File: src/rtl/miller_decoder.sv
// Miller (delay-modulation) line decoder: synchronise, hunt for bit phase, track a half-bit grid.
// Optional Miller coding-rule check is built in when RULE_CHECK_EN is defined.
module miller_decoder #(
  parameter int HALF_BIT_CYCLES = 16,
  parameter int TOL             = 3
) (
  input  logic clk_100m,
  input  logic rst_n,
  input  logic miller_i,
  output logic bit_o,
  output logic bit_valid_o,
  output logic locked_o,
  output logic err_o
);

  localparam int CW = $clog2(HALF_BIT_CYCLES);
  localparam int IW = $clog2(4 * HALF_BIT_CYCLES + 2 * TOL + 2) + 1;

  localparam logic [CW-1:0] CNT_ONE   = CW'(1);
  localparam logic [CW-1:0] CNT_MAX   = CW'(HALF_BIT_CYCLES - 1);
  localparam logic [CW-1:0] LATE_MAX  = CW'(TOL);
  localparam logic [CW-1:0] EARLY_MIN = CW'(HALF_BIT_CYCLES - TOL);
  localparam logic [CW-1:0] DECIDE_AT = CW'(TOL + 1);
  localparam logic [IW-1:0] IVL_ONE   = IW'(1);
  localparam logic [IW-1:0] IVL_SAT   = {IW{1'b1}};
  localparam logic [IW-1:0] LOCK_MIN  = IW'(4 * HALF_BIT_CYCLES - TOL);
  localparam logic [IW-1:0] LOCK_MAX  = IW'(4 * HALF_BIT_CYCLES + TOL);
  localparam logic [2:0]    HB_LIMIT  = 3'd4;

  typedef enum logic {HUNT = 1'b0, LOCKED = 1'b1} state_t;

  state_t        state_q, state_d;
  logic [2:0]    sync_q;
  logic [IW-1:0] ivl_q, ivl_d;
  logic [CW-1:0] cnt_q, cnt_d;
  logic          phase_q, phase_d;       // 1 = second half of the bit
  logic [2:0]    hb_q, hb_d;
  logic          mid_seen_q, mid_seen_d;
  logic          bit_q, bit_d;
  logic          valid_q, valid_d;
  logic          locked_q, locked_d;
  logic          err_q, err_d;
  logic          edge_det, viol, grid_mid;
`ifdef RULE_CHECK_EN
  logic          bnd_seen_q, bnd_seen_d;
  logic          prev_bit_q, prev_bit_d;
  logic          prev_bnd_q, prev_bnd_d;
`endif

  assign edge_det = sync_q[1] ^ sync_q[2];

  always_comb begin
    state_d    = state_q;
    cnt_d      = cnt_q;
    phase_d    = phase_q;
    hb_d       = hb_q;
    mid_seen_d = mid_seen_q;
    bit_d      = bit_q;
    valid_d    = 1'b0;
    err_d      = 1'b0;
    viol       = 1'b0;
    grid_mid   = 1'b0;
`ifdef RULE_CHECK_EN
    bnd_seen_d = bnd_seen_q;
    prev_bit_d = prev_bit_q;
    prev_bnd_d = prev_bnd_q;
`endif
    if (edge_det) begin
      ivl_d = IVL_ONE;
    end else if (ivl_q != IVL_SAT) begin
      ivl_d = ivl_q + IVL_ONE;
    end else begin
      ivl_d = ivl_q;
    end

    case (state_q)
      HUNT: begin
        // Only a 4-half-bit interval (data 1,0,1) pins the phase: both its edges are mid-bit.
        if (edge_det && (ivl_q >= LOCK_MIN) && (ivl_q <= LOCK_MAX)) begin
          state_d    = LOCKED;
          cnt_d      = CNT_ONE;
          phase_d    = 1'b1;
          hb_d       = 3'd0;
          mid_seen_d = 1'b1;
`ifdef RULE_CHECK_EN
          bnd_seen_d = 1'b0;
          prev_bit_d = 1'b1;
          prev_bnd_d = 1'b1;
`endif
        end else begin
          state_d = HUNT;
        end
      end
      LOCKED: begin
        if (cnt_q == CNT_MAX) begin
          cnt_d   = '0;
          phase_d = ~phase_q;
          hb_d    = (hb_q != HB_LIMIT) ? hb_q + 3'd1 : hb_q;
        end else begin
          cnt_d = cnt_q + CNT_ONE;
        end
        // The edge cycle itself is grid point 0, so the next cycle counts 1.
        if (edge_det) begin
          cnt_d = CNT_ONE;
          hb_d  = 3'd0;
          if (cnt_q <= LATE_MAX) begin
            phase_d  = phase_q;
            grid_mid = phase_q;
          end else if (cnt_q >= EARLY_MIN) begin
            phase_d  = ~phase_q;
            grid_mid = ~phase_q;
          end else begin
            viol = 1'b1;
          end
          if (grid_mid) begin
            mid_seen_d = 1'b1;
          end else begin
`ifdef RULE_CHECK_EN
            bnd_seen_d = ~viol;
`else
            mid_seen_d = mid_seen_q;
`endif
          end
        end
        if (!phase_q && (cnt_q == DECIDE_AT)) begin
          valid_d    = 1'b1;
          bit_d      = mid_seen_q;
          mid_seen_d = 1'b0;
`ifdef RULE_CHECK_EN
          // Boundary edge after a 1, or no boundary edge between two 0s.
          if ((mid_seen_q && bnd_seen_q) || (!mid_seen_q && !prev_bit_q && !prev_bnd_q)) begin
            viol = 1'b1;
          end else begin
            viol = viol;
          end
          prev_bit_d = mid_seen_q;
          prev_bnd_d = bnd_seen_q;
          bnd_seen_d = 1'b0;
`endif
        end
        if ((hb_q == HB_LIMIT) && (cnt_q > LATE_MAX)) begin
          viol = 1'b1;
        end
        if (viol) begin
          state_d    = HUNT;
          err_d      = 1'b1;
          cnt_d      = '0;
          phase_d    = 1'b0;
          hb_d       = 3'd0;
          mid_seen_d = 1'b0;
`ifdef RULE_CHECK_EN
          bnd_seen_d = 1'b0;
`endif
        end else begin
          state_d = LOCKED;
        end
      end
      default: state_d = HUNT;
    endcase
    locked_d = (state_d == LOCKED);
  end

  always_ff @(posedge clk_100m or negedge rst_n) begin
    if (!rst_n) begin
      state_q    <= HUNT;
      sync_q     <= 3'b000;
      ivl_q      <= '0;
      cnt_q      <= '0;
      phase_q    <= 1'b0;
      hb_q       <= 3'd0;
      mid_seen_q <= 1'b0;
      bit_q      <= 1'b0;
      valid_q    <= 1'b0;
      locked_q   <= 1'b0;
      err_q      <= 1'b0;
`ifdef RULE_CHECK_EN
      bnd_seen_q <= 1'b0;
      prev_bit_q <= 1'b0;
      prev_bnd_q <= 1'b0;
`endif
    end else begin
      state_q    <= state_d;
      sync_q     <= {sync_q[1:0], miller_i};
      ivl_q      <= ivl_d;
      cnt_q      <= cnt_d;
      phase_q    <= phase_d;
      hb_q       <= hb_d;
      mid_seen_q <= mid_seen_d;
      bit_q      <= bit_d;
      valid_q    <= valid_d;
      locked_q   <= locked_d;
      err_q      <= err_d;
`ifdef RULE_CHECK_EN
      bnd_seen_q <= bnd_seen_d;
      prev_bit_q <= prev_bit_d;
      prev_bnd_q <= prev_bnd_d;
`endif
    end
  end

  assign bit_o       = bit_q;
  assign bit_valid_o = valid_q;
  assign locked_o    = locked_q;
  assign err_o       = err_q;

endmodule

File: config.mk
export PLATFORM = asap7
export DESIGN_NAME = miller_decoder
export DESIGN_NICKNAME = d
export VERILOG_FILES = /design/src/rtl/miller_decoder.sv
export SDC_FILE = /design/constraint.sdc
export NUM_CORES = 1
export LEC_CHECK = 0
export BUFFER_PORTS_ARGS = -buffer_cell BUFx3_ASAP7_75t_R
export CORE_ASPECT_RATIO = 0.6
export CORE_UTILIZATION = 64
export CORNER = TC
export DETAILED_ROUTE_END_ITERATION = 6
export GPL_TIMING_DRIVEN = 0
export HOLD_SLACK_MARGIN = 5.0
export PLACE_DENSITY = 0.85
export SYNTH_ARGS = -nofsm -noshare
export SYNTH_HDL_FRONTEND = slang
export SYNTH_SLANG_ARGS = --single-unit
File: constraint.sdc
# times in ps, capacitances in fF
create_clock -name clk_100m -period 590 [get_ports clk_100m]
set_input_delay 29.5 -clock clk_100m [delete_from_list [all_inputs] [get_ports clk_100m]]
set_output_delay 29.5 -clock clk_100m [all_outputs]
set_load 3 [all_outputs]
# Yosys cells after proc, flatten, opt, wreduce, memory -nomap -nowiden
# Index checks and enable logic that the tools add are counted.
# W data, S select, Z words.
# totals
reg_bits	24
input_bits	3
out_inout_bits	4
elab_cells	83
# op_classes
add_sub_neg	3
order_cmp	5
eq_ne	11
muxes	41
bitwise_logic	3
reduce_logical	10
# op_table
operator	count
$mux W1	25
$mux W4	4
$mux W8	2
$ne A4 B1 Y1 const B	4
$mux W3	5
$add A8 B1 Y8 const B	1
$ge A8 B6 Y1 const B	1
$le A8 B7 Y1 const B	1
$ne A8 B8 Y1 const B	1
$pmux W4 S2	1
$pmux W1 S2	3
$pmux W3 S2	1
$reduce_and A3 Y1	2
$add A4 B1 Y4 const B	1
$eq A4 B3 Y1 const B	1
$eq A4 B4 Y1 const B	1
$ge A4 B4 Y1 const B	1
$gt A4 B2 Y1 const B	1
$le A4 B2 Y1 const B	1
$logic_and A1 B1 Y1	4
$ne A4 B3 Y1 const B	1
$reduce_and A2 Y1	2
$add A3 B1 Y3 const B	1
$eq A3 B3 Y1 const B	1
other kinds (6)	7

# Depth between registers and ports, before layout
# Gate-level depths: netlist of run 1.
# logic_depth
ltp_word	10
mapped_depth	7
ltp_nobuf	5

# Worst setup path after synthesis of run 1
# No wires, ideal clock.
# synth_path
kind	register -> register
startpoint	register ivl_q[2]
endpoint	register ivl_q[4]
setup_time_ps	19.8
arrival_time_ps	253.3
required_time_ps	570.2
path_slack_ps	316.9
stages_incl_launch_ff	6
n_path_buf	0
synth_period_minus_slack_ps	273.1
cell_sequence	DFFASRHQNx1 > OR4x1 > OR5x1 > NAND2x2 > OR3x2 > AND3x2
# synth_via
elab_chain_len	3
elab_cells_between_ends	5
cone_classes	add/sub: 1; eq/ne: 1; mux: 2; reduce/logical: 1
# synth_rtl
element	line_no	text
from (decl)	34	logic [IW-1:0] ivl_q, ivl_d;
from (signal assigned)	184	ivl_q <= ivl_d;
$add A8 B1 Y8	71	ivl_d = ivl_q + IVL_ONE;
$mux W8	70	end else if (ivl_q != IVL_SAT) begin
$mux W8	68	if (edge_det) begin
# Parallel ways exist; a longest one is shown, timed or not. The select of a mux whose other input is x is not followed.
# A chain may end at the register's enable or synchronous reset.

# Worst setup path after layout of run 1
# Same ends and word-level chain as after synthesis.

==> results.sh, run 1 <==
export IMPL_status="completed"
export IMPL_pre_cts_ws_ps=307
export IMPL_ir_worst_vdd_v=0.000865
export IMPL_synth_top_area_share_pct=47.6
export IMPL_portBuffers=6
export IMPL_maxCapViolations=0
export IMPL_drtPass1Iterations=2
export IMPL_p_per_area_mw_per_mm2=2920
export IMPL_yosysUniqueCellTypes=33
export IMPL_syn_area_per_cell_um2=0.147
export IMPL_cp_start_kind="register"
export IMPL_vias=1310
export IMPL_ios=7
export IMPL_worst_pin_slew_ps=108
export IMPL_r2r_end="ivl_q[4]"
export IMPL_cts_resized=0
export IMPL_final_antenna_net_count=0
export IMPL_die_h_um=6.23
export IMPL_hold_viol_final=0
export IMPL_wl_per_cell_um=1.54
export IMPL_cts_inserted_buffers=3
export IMPL_drc_errors=0
export IMPL_synth_area_um2=19.1
export IMPL_synthFlopType="DFFASRHQNx1"
export IMPL_crit_fanout=5
export IMPL_r2r_slack_ps=301
export IMPL_dp_hpwl_um=225
export IMPL_grt_ovfl_total=0
export IMPL_reg2reg_from="ivl_q[2]"
export IMPL_start_util_pct=67.2
export IMPL_clk_pin_slew_worst_paths_ps=38
export IMPL_track_usage_pct=7.52
export IMPL_grt_pass1_vias=1162
export IMPL_post_route_min_period_ps=289
export IMPL_final_nets=172
export IMPL_syn_inst=130
export IMPL_die_w_um=9.06
export IMPL_synth_seq_cells=24
export IMPL_async_flop_share_pct=100
export IMPL_yosys_warnings=1
export IMPL_place_area_um2=21.5
export IMPL_crit_type="reg2reg"
export IMPL_fillers=139
export IMPL_tns_ps=0
export IMPL_area_growth_pct=15.6
export IMPL_crit_chain="OR4x1 -> OR5x1 -> NAND2x2 -> OR3x2 -> AND3x2"
export IMPL_grt_setup_unrepaired="no"
export IMPL_antenna_cells=0
export IMPL_htreeDepth=1
export IMPL_clockRootBuffer="BUFx2"
export IMPL_clock_path_buffers=2
export IMPL_drtIter0Drc=24
export IMPL_fin_skew_ps=5.46
export IMPL_wl_um=304
export IMPL_grt_start_max_net_pins=25
export IMPL_synth_most_common_cell="DFFASRHQNx1"
export IMPL_routed_via_density=6.65
export IMPL_p_leak_nw=16.2
export IMPL_synth_seq_area_share_pct=47.6
export IMPL_cp_startpoint="ivl_q[2]"
export IMPL_place_gp_congestion=0.519
export IMPL_dieArea_um2=56.4
export IMPL_fin_crit_sh_pct=48.9
export IMPL_worst_slack_ps=301
export IMPL_hp_class="in2async"
export IMPL_drive_above_1_share_pct=25.7
export IMPL_yosysTopAreaCell="DFFASRHQNx1"
export IMPL_setup_viol=0
export IMPL_cp_arrival_ps=323
export IMPL_numClockSinks=24
export IMPL_worstPathRequired_ps=625
export IMPL_grt_pass1_wl_um=524
export IMPL_clk_latency_ps=49
export IMPL_cpPeakStageDelay_ps=85
export IMPL_endpoint_kind="register"
export IMPL_synthTopCellsByCount="DFFASRHQNx1 (24), INVx1 (19), AO21x1 (8), OR3x1 (8), NOR2x1 (6)"
export IMPL_ys_top_cells_by_area="DFFASRHQNx1 (48%), INVx1 (4.3%), AO21x1 (3.7%), OR3x1 (3.7%), OA211x2 (3.1%)"
export IMPL_core_area_um2=28.4
export IMPL_slowest_stage="DFFASRHQNx1"
export IMPL_max_freq_mhz=3470
export IMPL_cts_tree="done"
export IMPL_reg2regPathDepth=5
export IMPL_rows=15
export IMPL_final_cell_area_um2=22.1
export IMPL_slew_limit_headroom_pct=66.4
export IMPL_maxSlewViolCount=0
export IMPL_postCtsSetupBuffers=0
per-layer routing:
layer  part of all wire [%]  wire [um]  vias to the layer above  track usage, %
M1                        -          -                      497               -
M2                       38        114                      714            18.1
M3                       48        147                       93            14.6
M4                       12         37                        6            2.63
M5                     0.99          3                        0            1.42
M6                        0          0                        0               0
M7                        0          0                        -               0
worst max-delay path, delay by kind of cell, from the launching register on:
| family | cells | cell delay [ps] |
|---|---|---|
| flops | 1 | 85 |
| simple gates | 5 | 190 |
kinds of logic after synthesis:
logic type / count (synthesis) / synth area share, %
AND/OR/NAND/NOR: 46 / 23.2
AO/OA/AOI/OAI: 31 / 19.1
buffers and inverters: 24 / 6.48
flip-flops: 24 / 47.6
XOR/XNOR: 4 / 3.43
other: 1 / 0.229
stage by stage:
stage	std cells	util, %	power [mW]	hold WS (ps)
floorplan	153	-	0.0439	8.34
global placement	189	75.7	0.0457	33.6
detailed placement	189	75.7	0.0459	33.6
CTS	196	77.5	0.0647	5.66
global route	197	77.7	0.0665	15.4
finish	197	77.7	0.0646	15.8
repair_timing:
item	in CTS	in global routing
setup endpoints to repair	0	0
hold endpoints to repair	25	1
hold buffers	4	1
cell usage in the layout (no fill, tap or decap), types with 2 or more instances in the layout:
master       instances
AO22x1               4
AOI21x1              3
AND3x1               5
OR3x1                8
OR2x2                2
OR2x4                3
AO32x1               2
BUFx3                9
TIEHIx1             24
INVx1               19
AO21x1               8
OA211x2              5
NAND2x1              5
AND2x2               5
OAI21x1              3
AND4x1               2
OR4x1                3
DFFASRHQNx1         24
OA21x2               2
NOR2x1               6
AND5x1               2
XOR2x2               2
AOI211x1             2
BUFx2               10
state kept, by name, indices dropped and copies added, names as in the netlist:
signal / flops
bit_valid_o: 1
phase_q: 1
sync_q: 3
locked_o: 1
mid_seen_q: 1
err_o: 1
cnt_q: 4
hb_q: 3
ivl_q: 8
bit_o: 1
worst max path at each step:
stage / endpoint / slack, ps / depth (start not counted)
floorplan: ivl_q[4] / 317 / 5
detailed placement: ivl_q[4] / 307 / 5
CTS: ivl_q[4] / 301 / 5
global route: ivl_q[4] / 293 / 5
finish: ivl_q[4] / 301 / 5
global placement: ivl_q[4] / 311 / 5
final cells by class:
cell class              count  area, um2  area share, %
inverters                  19      0.831           3.76
repair buffers             11      0.889           4.02
plain buffers               5      0.408           1.85
tie cells                  24       1.05           4.75
well taps                  30      0.875           3.96
multi-input cells          81       8.73           39.5
flip-flops and latches     24       9.10           41.2
clock buffers               3      0.219          0.989
where the power goes:
group	switching (mW)	leakage (nW)	total, mW	internal [mW]
combinational	0.00610	12.5	0.0117	0.00561
sequential	0.00275	3.57	0.0339	0.0311
clock	0.0137	0.205	0.0190	0.00534
total	0.0226	16.2	0.0646	0.0421
(Power assumes the default switching activity.)
==> run 2, diff against run 1 <==
--- a/config.mk
+++ b/config.mk
@@ -5,14 +5,15 @@
 export SDC_FILE = /design/constraint.sdc
 export NUM_CORES = 1
 export LEC_CHECK = 0
+export ABC_AREA = 1
 export BUFFER_PORTS_ARGS = -buffer_cell BUFx3_ASAP7_75t_R
 export CORE_ASPECT_RATIO = 0.6
-export CORE_UTILIZATION = 64
+export CORE_UTILIZATION = 60
 export CORNER = TC
 export DETAILED_ROUTE_END_ITERATION = 6
 export GPL_TIMING_DRIVEN = 0
 export HOLD_SLACK_MARGIN = 5.0
-export PLACE_DENSITY = 0.85
+export PLACE_DENSITY = 0.8
 export SYNTH_ARGS = -nofsm -noshare
 export SYNTH_HDL_FRONTEND = slang
 export SYNTH_SLANG_ARGS = --single-unit
==> constraint.sdc (replaced) <==
# times in ps, capacitances in fF
create_clock -name clk_100m -period 280 [get_ports clk_100m]
set_input_delay 14 -clock clk_100m [delete_from_list [all_inputs] [get_ports clk_100m]]
set_output_delay 14 -clock clk_100m [all_outputs]
set_load 3 [all_outputs]
==> run 2 against run 1 <==
Critical path depth is 1 higher. Sequential cell count stayed put. Count of clock-buffer cells in the layout is 1 higher. First-iteration DRC count is 54% higher. Highest routed layer unchanged. Combinational power is 110% higher. Non-clock buffer count is 2 higher. Global-route usage is 0.40 points lower. Via count is 0.99% higher. Largest cell class is now multi-input gates. Total power is 130% higher. Cell count is 13% higher.
==> results.sh, run 2 <==
export IMPL_status="completed"
export IMPL_ir_worst_vdd_v=0.00177
export IMPL_grt_start_max_net_pins=25
export IMPL_crit_fanout=8
export IMPL_cp_start_kind="register"
export IMPL_hp_class="in2async"
export IMPL_tns_ps=0
export IMPL_yosysUniqueCellTypes=25
export IMPL_maxSlewViolCount=0
export IMPL_crit_type="reg2reg"
export IMPL_post_route_min_period_ps=266
export IMPL_drtIter0Drc=37
export IMPL_slew_limit_headroom_pct=67.9
export IMPL_cp_arrival_ps=301
export IMPL_instances_no_fill=222
export IMPL_track_usage_pct=7.12
export IMPL_worst_slack_ps=13.9
export IMPL_portBuffers=6
export IMPL_start_util_pct=63.5
export IMPL_clk_pin_slew_worst_paths_ps=39
export IMPL_clock_path_buffers=2
export IMPL_synthTopCellsByCount="DFFASRHQNx1 (24), INVx1 (23), NAND2x1 (22)"
export IMPL_clockRootBuffer="BUFx2"
export IMPL_final_nets=194
export IMPL_dp_hpwl_um=238
export IMPL_endpoint_kind="register"
export IMPL_top_register="ivl_q"
export IMPL_htreeDepth=1
export IMPL_maxCapViolations=0
export IMPL_place_gp_congestion=0.518
export IMPL_slowest_stage="DFFASRHQNx1"
export IMPL_antenna_cells=0
export IMPL_synth_seq_area_share_pct=44.2
export IMPL_drc_errors=0
export IMPL_yosys_warnings=1
export IMPL_ios=7
export IMPL_dieArea_um2=62.5
export IMPL_grt_pass1_vias=1280
export IMPL_synth_seq_cells=24
export IMPL_p_leak_nw=18.1
export IMPL_core_area_um2=32.4
export IMPL_finalPower_mw=0.147
export IMPL_fin_skew_ps=5.74
export IMPL_grt_pass1_wl_um=556
export IMPL_crit_chain="XOR2x2 -> NOR2x1 -> OAI21x1 -> OAI21x1 -> NOR2x1 -> NOR2x1"
export IMPL_ys_top_cells_by_area="DFFASRHQNx1 (44%), NAND2x1 (9.3%), NOR2x1 (8.9%), OAI21x1 (7.9%), INVx1 (4.9%)"
export IMPL_vias=1323
export IMPL_final_antenna_net_count=0
export IMPL_endpoint="hb_q[1]"
export IMPL_rows=16
export IMPL_die_h_um=6.54
export IMPL_setup_viol=0
export IMPL_placed_cells=209
export IMPL_grt_ovfl_total=0
export IMPL_synth_area_um2=20.6
export IMPL_cp_startpoint="sync_q[1]"
export IMPL_wl_um=312
export IMPL_pre_cts_ws_ps=9.54
export IMPL_die_w_um=9.56
export IMPL_largest_reg_flops=8
export IMPL_worst_pin_slew_ps=103
export IMPL_syn_inst=148
export IMPL_r2r_slack_ps=14
export IMPL_routed_via_density=5.96
export IMPL_hold_viol_final=0
export IMPL_synthFlopType="DFFASRHQNx1"
export IMPL_wl_per_cell_um=1.41
export IMPL_max_freq_mhz=3760
export IMPL_drive_above_1_share_pct=21.1
export IMPL_worst_path_most_repeated_cell="NOR2x1"
export IMPL_syn_area_per_cell_um2=0.139
export IMPL_reg2reg_from="sync_q[1]"
export IMPL_r2r_end="hb_q[1]"
export IMPL_cpPeakStageDelay_ps=80
export IMPL_reg2regPathDepth=6
export IMPL_reg_largest_list="ivl_q (8), cnt_q (4)"
export IMPL_cts_resized=0
export IMPL_worstPathRequired_ps=315
export IMPL_p_per_area_mw_per_mm2=6100
export IMPL_drtPass1Iterations=3
export IMPL_fin_crit_sh_pct=95.0
export IMPL_area_growth_pct=17.2
export IMPL_async_flop_share_pct=100
export IMPL_grt_setup_unrepaired="no"
export IMPL_numClockSinks=24
export IMPL_final_cell_mix="DFFASRHQNx1 (24), TIEHIx1 (24), INVx1 (23), NAND2x1 (22), NOR2x1 (21)"
export IMPL_fillers=180
export IMPL_synth_most_common_cell="DFFASRHQNx1"
export IMPL_cts_inserted_buffers=3
export IMPL_yosysTopAreaCell="DFFASRHQNx1"
export IMPL_clk_latency_ps=51
export IMPL_cts_tree="done"
export IMPL_whs_ps=15.9
export IMPL_synth_top_area_share_pct=44.2
[run 2: cell count changes in the layout (fill, tap and decap cells not counted), sizes merged, moves of 4 or more]
cell | previous run | this run
INV | 19 | 25
OR2 | 5 | 0
AO21 | 8 | 4
AND3 | 6 | 2
OR3 | 9 | 3
OA211 | 5 | 1
NOR2 | 6 | 21
OAI21 | 3 | 14
NAND2 | 6 | 22
[run 2: timing repair]
item	4_1_cts	5_1_grt
hold buffers	6	1
setup endpoints to repair	0	3
endpoints found under the hold margin	25	1
setup buffers	0	2
[run 2: worst min-delay path by stage]
stage / from / end
CTS: miller_i / sync_q[0]
global route: rst_n / sync_q[2]
detailed placement: miller_i / sync_q[0]
global placement: miller_i / sync_q[0]
finish: rst_n / cnt_q[0]
floorplan: rst_n / bit_o
[run 2: per-stage QoR]
stage,util (%),instance area [um2]
2_1_floorplan,-,21.6
3_3_place_gp,71.1,23.1
3_5_place_dp,71.1,23.1
4_1_cts,73.7,23.9
5_1_grt,74.5,24.1
6_report,74.5,24.1
[run 2: logic make-up (layout without fill, tap and decap cells)]
group	count (synthesis)	count (layout)	synth area share, %
and+or+nand+nor	57	57	25.1
AOI/OAI and AO/OA	28	28	15.7
buffers and inverters	28	47	7.01
DFF	24	24	44.2
xor gates and xnor gates	10	10	7.86
other	1	24	0.212
[run 2: area by class of cell]
type	count	area [um2]	share of cell area [%]
Multi-Input combinational cell	95	10.0	41.5
Sequential cell	24	9.10	37.7
Timing Repair Buffer	15	1.21	5.01
Inverter	25	1.14	4.71
Tie cell	24	1.05	4.35
Tap cell	32	0.933	3.86
Clock buffer	4	0.394	1.63
Buffer	3	0.306	1.27
[run 2: where the power goes]
group,switching (mW),internal (mW),total (mW)
combinational,0.0143,0.0106,0.0250
clock,0.0302,0.0231,0.0533
sequential,0.00435,0.0647,0.0691
[run 2: layer usage]
layer / wire, um / GRT usage [%]
M2: 129 / 16.7
M3: 147 / 13.9
M4: 32 / 2.82
M5: 2 / 1.29
M6: 0 / 0
M7: 0 / 0
[run 2: critical path, delay by kind of cell (launching register included)]
family / cells / cell delay (ps)
compound gates: 2 / 62
simple gates: 3 / 55
xor+xnor: 1 / 54
flops: 1 / 80
==> run 3, diff against run 2 <==
==> constraint.sdc (replaced) <==
# times in ps, capacitances in fF
create_clock -name clk_100m -period 300 [get_ports clk_100m]
set_input_delay 15 -clock clk_100m [delete_from_list [all_inputs] [get_ports clk_100m]]
set_output_delay 15 -clock clk_100m [all_outputs]
set_load 3 [all_outputs]
==> run 3 against run 2 <==
Sequential share of layout area rose by 0.39 points. Non-clock buffer count fell by 3. Via count fell by 0.83%. Largest cell class unchanged. Highest routed layer unchanged.
==> results.sh, run 3 (same netlist as run 2, synthesis figures left out) <==
export IMPL_track_usage_pct=7.12
export IMPL_postCtsSetupBuffers=0
export IMPL_whs_ps=9.19
export IMPL_final_cell_area_um2=23.9
export IMPL_finalPower_mw=0.136
export IMPL_grt_ovfl_total=0
export IMPL_crit_type="reg2reg"
export IMPL_instances_no_fill=219
export IMPL_reg_largest_list="ivl_q (8), cnt_q (4)"
export IMPL_drtPass1Iterations=3
export IMPL_r2r_slack_ps=24
export IMPL_final_nets=191
export IMPL_dp_hpwl_um=238
export IMPL_reg2regPathDepth=8
export IMPL_post_route_min_period_ps=276
export IMPL_numClockSinks=24
export IMPL_clock_path_buffers=2
export IMPL_tns_ps=0
export IMPL_p_per_area_mw_per_mm2=5680
export IMPL_placed_cells=209
export IMPL_max_freq_mhz=3620
export IMPL_largest_reg_flops=8
export IMPL_die_w_um=9.56
export IMPL_hold_viol_final=0
export IMPL_dieArea_um2=62.5
export IMPL_ios=7
export IMPL_maxCapViolations=0
export IMPL_endpoint_kind="register"
export IMPL_m2_length_um=129
export IMPL_cp_arrival_ps=311
export IMPL_cts_tree="done"
export IMPL_drtIter0Drc=12
export IMPL_fin_skew_ps=5.63
export IMPL_wl_m4_um=30
export IMPL_top_register="ivl_q"
export IMPL_routed_via_density=5.99
export IMPL_fin_crit_sh_pct=92.2
export IMPL_drc_errors=0
export IMPL_drive_above_1_share_pct=19.8
export IMPL_maxSlewViolCount=0
export IMPL_setup_viol=0
export IMPL_worstPathRequired_ps=335
export IMPL_wl_per_cell_um=1.42
export IMPL_final_antenna_net_count=0
export IMPL_cts_inserted_buffers=3
export IMPL_area_growth_pct=16.0
export IMPL_clk_pin_slew_worst_paths_ps=39
export IMPL_portBuffers=6
export IMPL_place_area_um2=23.1
export IMPL_htreeDepth=1
export IMPL_wl_um=311
export IMPL_cts_resized=0
export IMPL_cp_startpoint="sync_q[1]"
export IMPL_fillers=178
export IMPL_worst_slack_ps=23.5
export IMPL_ir_worst_vdd_v=0.00163
export IMPL_clk_latency_ps=50
export IMPL_place_gp_congestion=0.518
export IMPL_p_leak_nw=17.8
export IMPL_die_h_um=6.54
export IMPL_hp_class="in2reg"
export IMPL_fin_util_pct=73.7
export IMPL_vias=1312
export IMPL_grt_start_max_net_pins=25
export IMPL_rows=16
export IMPL_grt_pass1_wl_um=556
export IMPL_crit_fanout=10
export IMPL_final_cell_mix="DFFASRHQNx1 (24), TIEHIx1 (24), INVx1 (23), NAND2x1 (22), NOR2x1 (21)"
export IMPL_start_util_pct=63.5
export IMPL_endpoint="hb_q[1]"
export IMPL_clockRootBuffer="BUFx2"
export IMPL_core_area_um2=32.4
export IMPL_cp_start_kind="register"
export IMPL_grt_pass1_vias=1280
export IMPL_reg2reg_from="sync_q[1]"
export IMPL_grt_setup_unrepaired="no"
export IMPL_worst_pin_slew_ps=103
export IMPL_slew_limit_headroom_pct=67.8
export IMPL_antenna_cells=0
export IMPL_r2r_end="hb_q[1]"
export IMPL_status="completed"
export IMPL_pre_cts_ws_ps=29.5
export IMPL_dr_wl_m3_um=147
-- run 3: cell types whose count changed in the layout (fill, tap and decap cells not counted), sizes merged --
cell | previous run | this run
BUF | 22 | 19
-- run 3: area by class of cell --
class / instances / area [um2] / share of cell area [%]
timing repair buffer: 12 / 0.962 / 4.03
tie: 24 / 1.05 / 4.39
clock buffer: 4 / 0.394 / 1.65
tap: 32 / 0.933 / 3.90
multi-input combinational: 95 / 10.0 / 41.9
inverter: 25 / 1.14 / 4.76
buffer: 3 / 0.306 / 1.28
sequential: 24 / 9.10 / 38.1
-- run 3: worst min-delay path by stage --
| stage | start | endpoint | cells after the start |
|---|---|---|---|
| final | miller_i | sync_q[0] | 4 |
| after CTS | miller_i | sync_q[0] | 4 |
| after floorplan | rst_n | bit_o | 0 |
| after detailed placement | miller_i | sync_q[0] | 1 |
| after global placement | miller_i | sync_q[0] | 1 |
| after global routing | miller_i | sync_q[0] | 4 |
-- run 3: power breakdown --
part	switching (mW)	total, mW	internal (mW)
Clock	0.0278	0.0493	0.0215
Sequential	0.00407	0.0645	0.0604
Combinational	0.0131	0.0219	0.00882
Total	0.0450	0.136	0.0908
-- run 3: worst max-delay path, cell delays in order, from the launching register on --
cell         delay (ps)
DFFASRHQNx1          79
XNOR2x1              50
NOR2x1               23
NAND2x1              16
OAI21x1              15
BUFx6f               27
OAI21x1              17
NOR2x1               18
NOR2x1               12
-- run 3: metal layers --
metal	GRT usage, %	part of all wire (%)	vias to the layer above
M1	-	-	510
M2	16.7	41	732
M3	13.9	47	63
M4	2.82	9.6	7
M5	1.29	0.96	0
M6	0	0	0
M7	0	0	-
-- run 3: what timing repair did --
item / 4_1_cts / 5_1_grt
setup endpoints to repair: 0 / 0
hold endpoints to repair: 25 / 0
hold buffers: 6 / 0
